==> src/rtl/loop_pipeline_sequencer.sv <==
// loop_pipeline_sequencer: issues tagged calls to loop_pipeline and returns in-order tagged results.
module loop_pipeline_sequencer #(
  parameter int MAX_OUTSTANDING = 4
) (
  input  logic        clock,
  input  logic        reset,
  input  logic        cmd_valid,
  output logic        cmd_ready,
  input  logic [63:0] cmd_base,
  input  logic [7:0]  cmd_tag,
  output logic        start,
  output logic [63:0] A,
  input  logic        busy,
  input  logic        done,
  output logic        stall,
  input  logic [19:0] returndata,
  output logic        res_valid,
  input  logic        res_ready,
  output logic [19:0] res_data,
  output logic [7:0]  res_tag,
  output logic [3:0]  outstanding,
  output logic        err
);
  localparam int PW = MAX_OUTSTANDING > 1 ? $clog2(MAX_OUTSTANDING) : 1;
  logic [7:0]    tags [MAX_OUTSTANDING];
  logic [PW-1:0] wr_ptr, rd_ptr;
  logic          ret, ret_ok, bad;
  function automatic logic [PW-1:0] nxt(input logic [PW-1:0] p);
    return p == PW'(MAX_OUTSTANDING - 1) ? '0 : p + 1'b1;
  endfunction
  always_comb begin
    cmd_ready = !reset && outstanding < 4'(MAX_OUTSTANDING) && !busy;
    start     = cmd_valid && cmd_ready;
    A         = cmd_base;
    stall     = res_valid && !res_ready;
    ret       = done && !stall;
    ret_ok    = ret && outstanding != 4'd0;
    bad       = ret && outstanding == 4'd0;
  end
  always_ff @(posedge clock)
    if (start) tags[wr_ptr] <= cmd_tag;
  // A return with nothing in flight only flags err; the pipeline state is left untouched
  always_ff @(posedge clock) begin
    if (reset) begin
      wr_ptr      <= '0;
      rd_ptr      <= '0;
      res_valid   <= 1'b0;
      res_data    <= '0;
      res_tag     <= '0;
      outstanding <= '0;
      err         <= 1'b0;
    end else begin
      if (start) wr_ptr <= nxt(wr_ptr);
      if (ret_ok) begin
        res_data <= returndata;
        res_tag  <= tags[rd_ptr];
        rd_ptr   <= nxt(rd_ptr);
      end
      res_valid   <= ret_ok || (res_valid && !res_ready);
      outstanding <= outstanding + 4'(start && !ret_ok) - 4'(ret_ok && !start);
      err         <= err || bad;
    end
  end
endmodule

==> config.mk <==
export PLATFORM = asap7
export DESIGN_NAME = loop_pipeline_sequencer
export DESIGN_NICKNAME = d
export VERILOG_FILES = /design/src/rtl/loop_pipeline_sequencer.sv
export SDC_FILE = /design/constraint.sdc
export NUM_CORES = 1
export LEC_CHECK = 0
export CORE_MARGIN = 1
export CORE_UTILIZATION = 50
export CORNER = TC
export CTS_BUF_LIST = BUFx16f_ASAP7_75t_R
export DETAILED_ROUTE_END_ITERATION = 8
export DONT_BUFFER_PORTS = 1
export PLACE_DENSITY = 0.69
export SETUP_SLACK_MARGIN = 20.0
export SLEW_MARGIN = 20
export SYNTH_ARGS = -nofsm -noshare
export SYNTH_HDL_FRONTEND = slang
export SYNTH_SLANG_ARGS = --single-unit
==> constraint.sdc <==
# times in ps, capacitances in fF
create_clock -name clock -period 530 [get_ports clock]
set_clock_uncertainty 10 [all_clocks]
set_input_delay 26.5 -clock clock [delete_from_list [all_inputs] [get_ports clock]]
set_output_delay 26.5 -clock clock [all_outputs]
set_load 1 [all_outputs]
; ---- After elaboration in Yosys (flattened, before gate mapping)
; Memories as Yosys holds them, arrays and structs flattened. A register that Yosys moved wholly into a read port is not among the register bits.
; Index checks and enable logic that the tools add are counted.
[classes]
n_addsub = 4
magnitude_cmp = 1
eq_ne = 2
n_mux = 4
reduce_logical = 19
[op_table]
columns = cell, n
row1 = 1-bit logical AND, 9
row2 = 1-bit zero test, 6
row3 = "2-bit by 1-bit adder with 2-bit output, second input constant", 2
row4 = 4-bit by 1-bit adder with 4-bit output, 1
row5 = "2-bit == test, second input constant", 2
row6 = 4-bit zero test, 1
row7 = "4-bit by 3-bit < comparator with 1-bit output, second input constant", 1
row8 = 2-bit 2-to-1 mux, 2
row9 = 4-bit nonzero test, 1
row10 = 4-bit by 1-bit subtractor with 4-bit output, 1
row11 = 1-bit logical OR, 2
row12 = 1-bit 2-to-1 mux, 2
[totals]
reg_bits = 30
mem_bits_rw = 32
inputBits = 98
out_inout_bits = 101
wordCells = 37
n_memories = 1
[mem_list]
columns = memory, depth, word_bits, rd, rd_clocked_by_memory_dff, wr, line_no
row1 = tags, 4, 8, 1, 1, 1, 25  ; logic [7:0] tags [MAX_OUTSTANDING];

; ---- Logic depth before layout (Yosys ltp)
; Gate-level depths: netlist of the first run.
[depth]
word_depth = 9
depth_mapped = 10

; ---- Worst setup path after synthesis of the first run
; Ideal clock, no wire load.
[synth_path]
path_kind = register to register
startpoint = register outstanding[3]
endpoint = register outstanding[2]
setup_time_ps = 17.3
t_arrival_ps = 316.0
required_ps = 502.7
path_slack_ps = 186.7
path_stages_with_launch = 10
path_cell_list = DFFHQNx1 -> AND4x2 -> OR2x6 -> BUFx12f -> AND2x2 -> OAI21x1 -> FAx1 -> XNOR2x2 -> XNOR2x2 -> AND2x2
[synth_via]
elab_chain_len = 7
[synth_rtl]
columns = element, line_no
row1 = from (decl), 21  ; output logic [3:0] outstanding,
row2 = from (signal assigned), 60  ; outstanding <= outstanding + 4'(start && !ret_ok) - 4'(ret_ok && !start);
row3 = 4-bit by 3-bit < comparator with 1-bit output, 32  ; cmd_ready = !reset && outstanding < 4'(MAX_OUTSTANDING) && !busy;
row4 = 1-bit logical AND (2 in series), 32
row5 = 1-bit logical AND, 33  ; start = cmd_valid && cmd_ready;
row6 = 1-bit logical AND or 1-bit zero test (tied branches), 60
row7 = 4-bit by 1-bit adder with 4-bit output or 1-bit logical AND (tied branches), 60
row8 = 4-bit by 1-bit subtractor with 4-bit output (*), 60
; Mark *: on every way between the ends. The rest lies on a longest branch, timed or not.
; A chain may end at the register's enable or synchronous reset.

; ---- Final worst setup path of the first run
[layout_path]
startpoint = register outstanding[2]
endpoint = register outstanding[2]
; Same word-level chain as after synthesis.

==> key figures, run 1 <==
CTS
  – CTS max path bufs: 2
  – Hold buffer count at CTS: 26
  – CTS Buf Count: 9
  – CTS H-tree lvls: 3
  – TritonCTS clock tree: done
  – Count of instances resized after the clock tree is built: 0
  – # clock sinks: 70
  – Clock edge transition at the registers on the reported setup and hold paths: 11 ps
  – Root buf cell: BUFx16f_ASAP7_75t_R
  – # Post-CTS Setup Buffers: 0
  – Insertion delay of the later-clocked pin in the worst-skew pair: 47 ps

Worst hold path
  – Worst hold endpoint: tags[1][3]
  – Hold Startpoint: cmd_tag[3]
  – Min-Delay Path Class: input pin to flip-flop
  – Cell count of the worst hold path: 2

Setup path
  – Reg-to-Reg End: outstanding[2]
  – Critical path arrival: 412 ps
  – Worst endpoint required time: 555 ps
  – Worst Path Class, Setup: flip-flop to flip-flop
  – Logic depth of the worst register-to-register path: 8
  – Kind of end point of the critical path: flip-flop
  – CP startpoint kind: flip-flop
  – Worst Path Max Fanout: 24
  – Setup slack, reg-to-reg: 143 ps
  – R2r startpoint: outstanding[2]

Timing
  – Max-Slew Margin vs Limit: 0.338
  – Worst Tran Pin Value: 212 ps
  – Fin. Hold Viols: 0
  – Final period util: 0.731
  – Sum Neg Setup Slack: 0 ps
  – Unrepaired setup endpoints after global routing: no
  – Maximum achievable frequency: 2.58 GHz
  – Setup violations, final: 0
  – Final max-slew violation count: 0
  – Final period demand of the worst path: 387 ps

Synth
  – Cell types with the highest counts after synthesis: BUFx2_ASAP7_75t_R, DFFHQNx1_ASAP7_75t_R, INVx1_ASAP7_75t_R
  – Cells after Synth: 409
  – Most used standard cell by instance count after synthesis: BUFx2_ASAP7_75t_R
  – Leading area contributor after synthesis: DFFHQNx1_ASAP7_75t_R
  – Flop and latch count out of synthesis: 70
  – Synth cell types: 29
  – Most frequently used flop master after synthesis: DFFHQNx1_ASAP7_75t_R
  – Post-synth top area share: 0.404
  – Average cell area after synthesis: 0.124 sq um
  – Total of warnings raised by yosys: 1
  – Ranking of synthesized cells by area: DFFHQNx1_ASAP7_75t_R, BUFx2_ASAP7_75t_R, OA211x2_ASAP7_75t_R, NAND2x1_ASAP7_75t_R, OA21x2_ASAP7_75t_R
  – Share of flip-flops with an asynchronous set or reset: 0
  – Share of synthesized area occupied by flip-flops and latches: 0.404
  – Synth Net Count: 508
  – Netlist Area Pre-Place: 50.5 sq um

Global routing
  – Global-route wire length before repair: 1370 um
  – Vias in the first global route: 2719
  – Leftover overflow at the end of global routing: 0
  – Overall fraction of global-route tracks in use: 0.0726
  – Pin count of the biggest net entering global routing: 38

Floorplanning
  – Number of rows in the core area: 36
  – Core Area: 97.1 sq um
  – Number of top-level pins: 199
  – Die extent in y: 12.1 um
  – Effective utilization at floorplan: 0.520
  – Overall die area: 145 sq um
  – X dimension of the die: 12.1 um

Placed design
  – Routability Congestion: 0.514
  – Port-buffer cells: 0
  – Estimated wirelength of the detail-placed design: 575 um
  – Total placed instance area: 44.9 sq um

Drt
  – Number of nets with antenna violations after detailed routing: 0
  – Total routed wirelength: 856 um
  – Residual DRC count: 0
  – Post-detailed-route wirelength per cell: 1.96 um
  – Count of routing violations after the opening detailed-route iteration: 40
  – Pre-Repair DR Iteration Count: 4
  – Mean number of vias per cell: 7.00
  – Detailed-route via count: 3053

Layout
  – Inserted Diodes: 0
  – Area Growth Syn to Fin: -0.288%
  – Fraction of final layout cells with drive strength greater than 1: 0.371
  – Final Net Count: 458
  – Post-route cell area: 50.4 sq um

Power
  – Clock network fraction of total power: 0.313
  – Cell area power density: 12900 nW/um^2
  – Maximum VDD drop: 4.29 mV
  – Cell internal pwr: 466 uW
  – Sequential group share of total power: 0.397
  – Total net switching power: 186 uW
  – Share of power burned in combinational logic: 0.290
  – Switching fraction of total power: 0.285
  – Final Total Pwr: 652 uW
  – Static Leak: 45.0 nW

Status
  – Run status: finished clean

Run
  – Number of maximum-capacitance constraint violations: 0
[cell usage in the layout, fill, tap and decap left out, drive strengths merged]
cell type / instances
FA: 1
OAI21: 2
OA211: 45
OR5: 3
OA21: 29
NAND2: 43
AND4: 3
NOR3: 1
AOI211: 1
BUF: 38
AND3: 4
DFFHQN: 70
OR3: 29
XNOR2: 4
AO21: 9
AND2: 5
INV: 62
OR2: 2
NOR2: 13
[layout make-up]
class	count	area [sq um]
fillers	486	46.7
flip-flops and latches	70	20.4
multi-input cells	194	19.7
clock buffers	10	3.21
inverters	56	2.51
well taps	72	2.10
repair buffers	28	2.07
clock inverters	6	0.408
[logic make-up (layout without fill, tap and decap cells)]
group	after synthesis	after routing	synth area share
xor+xnor	4	4	0.0127
compound gates	86	86	0.186
flops	70	70	0.404
fa+ha+maj	1	1	0.00404
buf+inv	145	100	0.207
simple gates	103	103	0.187
[how the worst max path moves through the flow]
stage,startpoint,to,slack (ps),cells after the start
final,outstanding[2],outstanding[2],143,8
after global routing,outstanding[3],outstanding[2],135,8
after CTS,outstanding[2],outstanding[2],145,8
after detailed placement,outstanding[2],outstanding[2],140,8
after global placement,outstanding[2],outstanding[2],141,8
after floorplan,outstanding[3],outstanding[2],187,9
[flip-flops by register name, summed over array words and instances, names as in the netlist]
signal,count
err,1
outstanding,4
rd_ptr,2
res_data,20
res_tag,8
res_valid,1
tags,32
wr_ptr,2
[power by group through the flow]
stage	combinational, mW	clock, mW	sequential (mW)
after floorplan	0.192	0	0.259
after global placement	0.177	0	0.262
after detailed placement	0.177	0	0.263
after CTS	0.189	0.205	0.259
after global routing	0.200	0.211	0.261
final	0.189	0.204	0.259
[critical path, cell delays in order (launching register included)]
cell and delay (ps):
DFFHQNx1_ASAP7_75t_R 81, AND4x2_ASAP7_75t_R 79, OR2x6_ASAP7_75t_R 50, AND2x2_ASAP7_75t_R 25, OAI21x1_ASAP7_75t_R 12, FAx1_ASAP7_75t_R 26, XNOR2x2_ASAP7_75t_R 41, XNOR2x2_ASAP7_75t_R 28
AND2x2_ASAP7_75t_R 19
[metrics by stage]
step	worst slack (ps)	util	cells	hold slack [ps]
detailed placement	140	0.462	394	13.3
CTS	145	0.519	436	0.323
finish	143	0.519	436	1.25
global placement	141	0.462	394	13.1
global route	135	0.519	436	0.254
floorplan	187	-	409	12.2
[routing by layer]
| metal | wire length (um) | up-vias | track usage |
|---|---|---|---|
| M1 | - | 1164 | - |
| M2 | 327 | 1533 | 0.159 |
| M3 | 341 | 190 | 0.118 |
| M4 | 114 | 152 | 0.0405 |
| M5 | 69 | 14 | 0.0415 |
| M6 | 3 | 0 | 0.00516 |
| M7 | 0 | - | 0 |
No activity file was read; power rests on OpenSTA's default activity.
==> inputs of run 2 (changes only) <==
PLACE_DENSITY = 0.71   (was 0.69)
clock period = 350 ps   (was 530 ps; I/O delays follow)
==> key figures, run 2 (synthesis results as in run 1) <==
Global routing
  – Pin count of the biggest net entering global routing: 38 (unchanged)
  – Global-route wire length before repair: 1440 um (+5.5%)
  – Overall fraction of global-route tracks in use: 0.0761 (+0.00347)
  – Leftover overflow at the end of global routing: 0 (unchanged)
  – Vias in the first global route: 2929 (+7.7%)

Timing
  – Final period util: 0.894 (+0.163)
  – Unrepaired setup endpoints after global routing: no
  – Final period demand of the worst path: 313 ps (-74.5 ps)
  – Setup violations, final: 0 (unchanged)
  – Maximum achievable frequency: 3.20 GHz (+24%)
  – Sum Neg Setup Slack: 0 ps (unchanged)
  – Fin. Hold Viols: 0 (unchanged)
  – Hold slack final: 0.700 ps (-0.555 ps)
  – Final max-slew violation count: 0 (unchanged)
  – Worst Tran Pin Value: 220 ps (+7.90 ps)
  – Setup slack after layout: 37.1 ps (-105 ps)
  – Max-Slew Margin vs Limit: 0.313 (-0.0247)

Setup path
  – Buffer and inverter count on the worst path: 1 (+1)
  – Critical path arrival: 338 ps (-75 ps)
  – Master of the slowest instance on the critical path: DFFHQNx2_ASAP7_75t_R
  – Worst Path Class, Setup: flip-flop to flip-flop
  – CP delay by family, top: simple AND/OR/NAND/NOR gates
  – Stage delay of the slowest cell on the critical path: 55 ps (-26 ps)
  – Worst-path cell chain: BUFx3, AND4x1, AND2x2, OAI21x1, FAx1, XNOR2x2, XNOR2x2, AND2x2
  – Kind of end point of the critical path: flip-flop
  – Worst endpoint required time: 375 ps (-180 ps)
  – Worst Path Max Fanout: 5 (-79%)
  – CP startpoint kind: flip-flop

Drt
  – Number of nets with antenna violations after detailed routing: 0 (unchanged)
  – Count of routing violations after the opening detailed-route iteration: 43 (+7.5%)
  – M4 WL: 105 um (-7.9%)
  – Routed M2 length: 348 um (+6.4%)
  – Detailed-route via count: 3238 (+6.1%)
  – Post-detailed-route wirelength per cell: 1.92 um (-2.3%)
  – Residual DRC count: 0 (unchanged)
  – Pre-Repair DR Iteration Count: 3 (-1)
  – Total routed wirelength: 896 um (+4.7%)
  – Mean number of vias per cell: 6.93 (-0.98%)
  – Total M3 wirelength after detailed routing: 359 um (+5.3%)

Layout
  – Largest register by flop count: tags
  – Storage element area: 20.4 sq um (about the same)
  – Leading cell type in the layout, fill and taps excluded: DFFHQNx1_ASAP7_75t_R
  – Area Growth Syn to Fin: 3.78%
  – Filler cell count in the final layout: 488 (+0.41%)
  – Fraction of final layout cells with drive strength greater than 1: 0.415 (+0.0443)
  – Total area of multi-input combinational cells: 19.7 sq um (unchanged)
  – Flip-flop count of the largest register after layout: 32 (unchanged)
  – Inserted Diodes: 0 (unchanged)
  – Regs by FF count: tags: 32 flops, res_data: 20 flops, res_tag: 8 flops
  – Leading cell types in the layout, fill and taps excluded: DFFHQNx1_ASAP7_75t_R, INVx1_ASAP7_75t_R, BUFx2_ASAP7_75t_R, OA211x2_ASAP7_75t_R, NAND2x1_ASAP7_75t_R
  – Final Net Count: 490 (+7.0%)

Floorplanning
  – Die extent in y: 12.1 um (unchanged)
  – Number of top-level pins: 199 (unchanged)
  – X dimension of the die: 12.1 um (unchanged)
  – Core Area: 97.1 sq um (unchanged)
  – Effective utilization at floorplan: 0.520 (unchanged)
  – Number of rows in the core area: 36 (unchanged)
  – Overall die area: 145 sq um (unchanged)

Power
  – Static Leak: 47.5 nW (+5.5%)
  – Maximum VDD drop: 5.77 mV (+35%)
  – Cell area power density: 18500 nW/um^2 (+43%)

Worst hold path
  – Min-Delay Path Class: input pin to flip-flop

Placed design
  – Estimated wirelength of the detail-placed design: 578 um (+0.45%)
  – Setup slack at placement: 33.7 ps (-106 ps)
  – Port-buffer cells: 0 (unchanged)
  – Routability Congestion: 0.502 (-2.4%)

CTS
  – CTS H-tree lvls: 3 (unchanged)
  – Insertion delay of the later-clocked pin in the worst-skew pair: 47 ps (about the same)
  – Root buf cell: BUFx16f_ASAP7_75t_R
  – CTS max path bufs: 2 (unchanged)
  – TritonCTS clock tree: done
  – # clock sinks: 70 (unchanged)
  – # Post-CTS Setup Buffers: 0 (unchanged)
  – CTS Buf Count: 9 (unchanged)
  – Clock edge transition at the registers on the reported setup and hold paths: 10 ps (about the same)

Run
  – Number of maximum-capacitance constraint violations: 0 (unchanged)

Status
  – Run status: finished clean
[run 2: changes by cell type in the layout (fill, tap and decap cells not counted), sizes merged]
cell  change
BUF      +31
[run 2: per-layer routing]
metal / GRT usage / up-vias
M6: 0.0164 / 2
M5: 0.0337 / 54
M4: 0.0399 / 130
M2: 0.170 / 1636
M7: 0 / -
M3: 0.125 / 189
M1: - / 1227
[run 2: worst register-to-register path: stages (launching register included)]
cell and delay, ps:
DFFHQNx2_ASAP7_75t_R 55, BUFx3_ASAP7_75t_R 27, AND4x1_ASAP7_75t_R 53, AND2x2_ASAP7_75t_R 29
OAI21x1_ASAP7_75t_R 12, FAx1_ASAP7_75t_R 26, XNOR2x2_ASAP7_75t_R 41, XNOR2x2_ASAP7_75t_R 28
AND2x2_ASAP7_75t_R 19
[run 2: path summary, 6_finish.rpt]
check,cells past startpoint,slack [ps],to,start
max,8,37,outstanding[2],outstanding[3]
min,3,0.7,res_valid,res_ready
max reg2reg,8,37,outstanding[2],outstanding[3]
min reg2reg,2,56,tags[1][1],tags[1][1]
[run 2: through the flow]
step	std cells	utilization	instance area [sq um]	total power [mW]
5_1_grt	467	0.540	52.4	1.00
6_report	467	0.540	52.4	0.970
4_1_cts	466	0.539	52.4	0.973
3_3_place_gp	403	0.470	45.7	0.673
2_1_floorplan	409	-	50.5	0.683
3_5_place_dp	403	0.470	45.7	0.676
[run 2: area by class of cell]
class	count	area share
flip-flops and latches	70	0.389
multi-input cells	194	0.375
repair buffers	60	0.0865
clock buffers	9	0.0550
inverters	56	0.0478
well taps	72	0.0400
clock inverters	6	0.00584
[run 2: where the power goes]
group          leakage [nW]  internal [mW]  switching [mW]
sequential             15.6          0.356          0.0324
combinational          27.1          0.158           0.147
clock                  4.83          0.179          0.0974
[run 2: what timing repair did]
item | CTS | global route
gates resized for setup | 0 | 0
hold endpoints to repair | 55 | 1
hold buffers | 48 | 1
==> inputs of run 3 (changes only) <==
HOLD_SLACK_MARGIN = 10.0   (was default)
==> key figures, run 3 (synthesis results as in run 1) <==
Layout
  – Inserted Diodes: 0 (unchanged)
  – Storage element area: 20.4 sq um (unchanged)
  – Largest register by flop count: tags
  – Leading cell type in the layout, fill and taps excluded: DFFHQNx1_ASAP7_75t_R
  – Total area of multi-input combinational cells: 19.7 sq um (unchanged)
  – Flip-flop count of the largest register after layout: 32 (unchanged)
  – Final Net Count: 501 (+2.2%)
  – Leading cell types in the layout, fill and taps excluded: DFFHQNx1_ASAP7_75t_R, BUFx2_ASAP7_75t_R, INVx1_ASAP7_75t_R, OA211x2_ASAP7_75t_R, NAND2x1_ASAP7_75t_R
  – Regs by FF count: tags: 32 flops, res_data: 20 flops, res_tag: 8 flops
  – Fraction of final layout cells with drive strength greater than 1: 0.431 (+0.0158)
  – Filler cell count in the final layout: 483 (-1.0%)
  – Area Growth Syn to Fin: 5.37%

Floorplanning
  – Overall die area: 145 sq um (unchanged)
  – Effective utilization at floorplan: 0.520 (unchanged)
  – Number of rows in the core area: 36 (unchanged)
  – Core Area: 97.1 sq um (unchanged)
  – X dimension of the die: 12.1 um (unchanged)
  – Number of top-level pins: 199 (unchanged)
  – Die extent in y: 12.1 um (unchanged)

CTS
  – CTS max path bufs: 2 (unchanged)
  – TritonCTS clock tree: done
  – CTS H-tree lvls: 3 (unchanged)
  – CTS Buf Count: 9 (unchanged)
  – # Post-CTS Setup Buffers: 0 (unchanged)
  – Clock edge transition at the registers on the reported setup and hold paths: 10 ps (about the same)
  – Root buf cell: BUFx16f_ASAP7_75t_R
  – Hold buffer count at CTS: 59 (+23%)
  – Insertion delay of the later-clocked pin in the worst-skew pair: 47 ps (about the same)
  – Count of instances resized after the clock tree is built: 0 (unchanged)
  – # clock sinks: 70 (unchanged)

Timing
  – Fin. Hold Viols: 0 (unchanged)
  – Final max-slew violation count: 0 (unchanged)
  – Setup slack after layout: 37.1 ps (+0.0911 ps)
  – Max-Slew Margin vs Limit: 0.322 (+0.00910)
  – Worst Tran Pin Value: 217 ps (-2.91 ps)
  – Maximum achievable frequency: 3.20 GHz (about the same)
  – Final period demand of the worst path: 313 ps (-0.0911 ps)
  – Hold slack final: 11.0 ps (+10.3 ps)
  – Unrepaired setup endpoints after global routing: no
  – Sum Neg Setup Slack: 0 ps (unchanged)
  – Setup violations, final: 0 (unchanged)
  – Final period util: 0.894 (about the same)

Worst hold path
  – Min-Delay Path Class: input pin to flip-flop
  – Cell count of the worst hold path: 3 (unchanged)

Drt
  – Total routed wirelength: 909 um (+1.5%)
  – Top layer in use: M6
  – Total M3 wirelength after detailed routing: 364 um (+1.4%)
  – Number of nets with antenna violations after detailed routing: 0 (unchanged)
  – M4 WL: 106 um (+0.95%)
  – Mean number of vias per cell: 6.85 (-1.2%)
  – Count of routing violations after the opening detailed-route iteration: 28 (-35%)
  – Residual DRC count: 0 (unchanged)
  – Routed M2 length: 352 um (+1.1%)
  – Pre-Repair DR Iteration Count: 3 (unchanged)
  – Detailed-route via count: 3275 (+1.1%)
  – Post-detailed-route wirelength per cell: 1.90 um (-0.88%)

Global routing
  – Pin count of the biggest net entering global routing: 38 (unchanged)
  – Vias in the first global route: 2957 (+0.96%)
  – Leftover overflow at the end of global routing: 0 (unchanged)
  – Overall fraction of global-route tracks in use: 0.0765 (+0.000429)
  – Global-route wire length before repair: 1450 um (+0.56%)

Placed design
  – Port-buffer cells: 0 (unchanged)
  – Routability Congestion: 0.502 (unchanged)
  – Estimated wirelength of the detail-placed design: 578 um (unchanged)
  – Setup slack at placement: 33.7 ps (unchanged)

Setup path
  – Worst Path Class, Setup: flip-flop to flip-flop
  – Worst endpoint required time: 375 ps (about the same)
  – Worst Path Max Fanout: 5 (unchanged)
  – Stage delay of the slowest cell on the critical path: 55 ps (about the same)
  – CP startpoint kind: flip-flop
  – Worst-path cell chain: BUFx3, AND4x1, AND2x2, OAI21x1, FAx1, XNOR2x2, XNOR2x2, AND2x2
  – Master of the slowest instance on the critical path: DFFHQNx2_ASAP7_75t_R
  – Kind of end point of the critical path: flip-flop
  – Critical path arrival: 338 ps (about the same)
  – Logic depth of the worst register-to-register path: 8 (unchanged)

Power
  – Cell area power density: 18300 nW/um^2 (-1.3%)
  – Static Leak: 48.3 nW (+1.7%)
  – Maximum VDD drop: 5.78 mV (about the same)

Status
  – Run status: finished clean

Run
  – Number of maximum-capacitance constraint violations: 0 (unchanged)
==> run 3: cell types whose count changed in the layout (fill, tap and decap cells not counted), sizes merged <==
cell,previous run,this run
BUF,69,80
==> run 3: layout make-up <==
type	count	area share
Clock buffer	9	0.0542
Clock inverter	6	0.00575
Sequential cell	70	0.384
Tap cell	72	0.0394
Timing Repair Buffer	71	0.100
Multi-Input combinational cell	194	0.370
Inverter	56	0.0471
==> run 3: routing by layer <==
layer  GRT usage  up-vias
M1             -     1249
M2         0.171     1652
M3         0.126      190
M4        0.0394      128
M5        0.0342       56
M6        0.0164        0
M7             0        -
==> run 3: worst paths after layout <==
path                       start  slack (ps)             end
hold reg to reg       tags[1][1]          56      tags[1][1]
setup reg to reg  outstanding[3]          37  outstanding[2]
setup / recovery  outstanding[3]          37  outstanding[2]
hold / removal    returndata[10]          11    res_data[10]
==> run 3: worst max-delay path: cells and delay by family (launching register included) <==
kind | cells | cell delay (ps)
XOR/XNOR | 2 | 70
buffers and inverters | 1 | 27
adder cells (fa/ha/maj) | 1 | 26
AO/OA/AOI/OAI | 1 | 12
AND/OR/NAND/NOR | 3 | 100
flip-flops | 1 | 55
==> run 3: per-stage QoR <==
stage | cells | total power [mW] | util | area [sq um]
after floorplan | 409 | 0.683 | - | 50.5
after global placement | 403 | 0.673 | 0.470 | 45.7
after detailed placement | 403 | 0.676 | 0.470 | 45.7
after CTS | 477 | 0.976 | 0.548 | 53.2
after global routing | 478 | 1.00 | 0.548 | 53.2
final | 478 | 0.972 | 0.548 | 53.2
==> run 3: report_power, final <==
part           internal [mW]  leakage [nW]  total, mW  switching (mW)
clock network          0.179          4.83      0.277          0.0976
registers              0.356          15.6      0.388          0.0324
logic                  0.160          27.9      0.307           0.147
total                  0.695          48.3      0.972           0.277
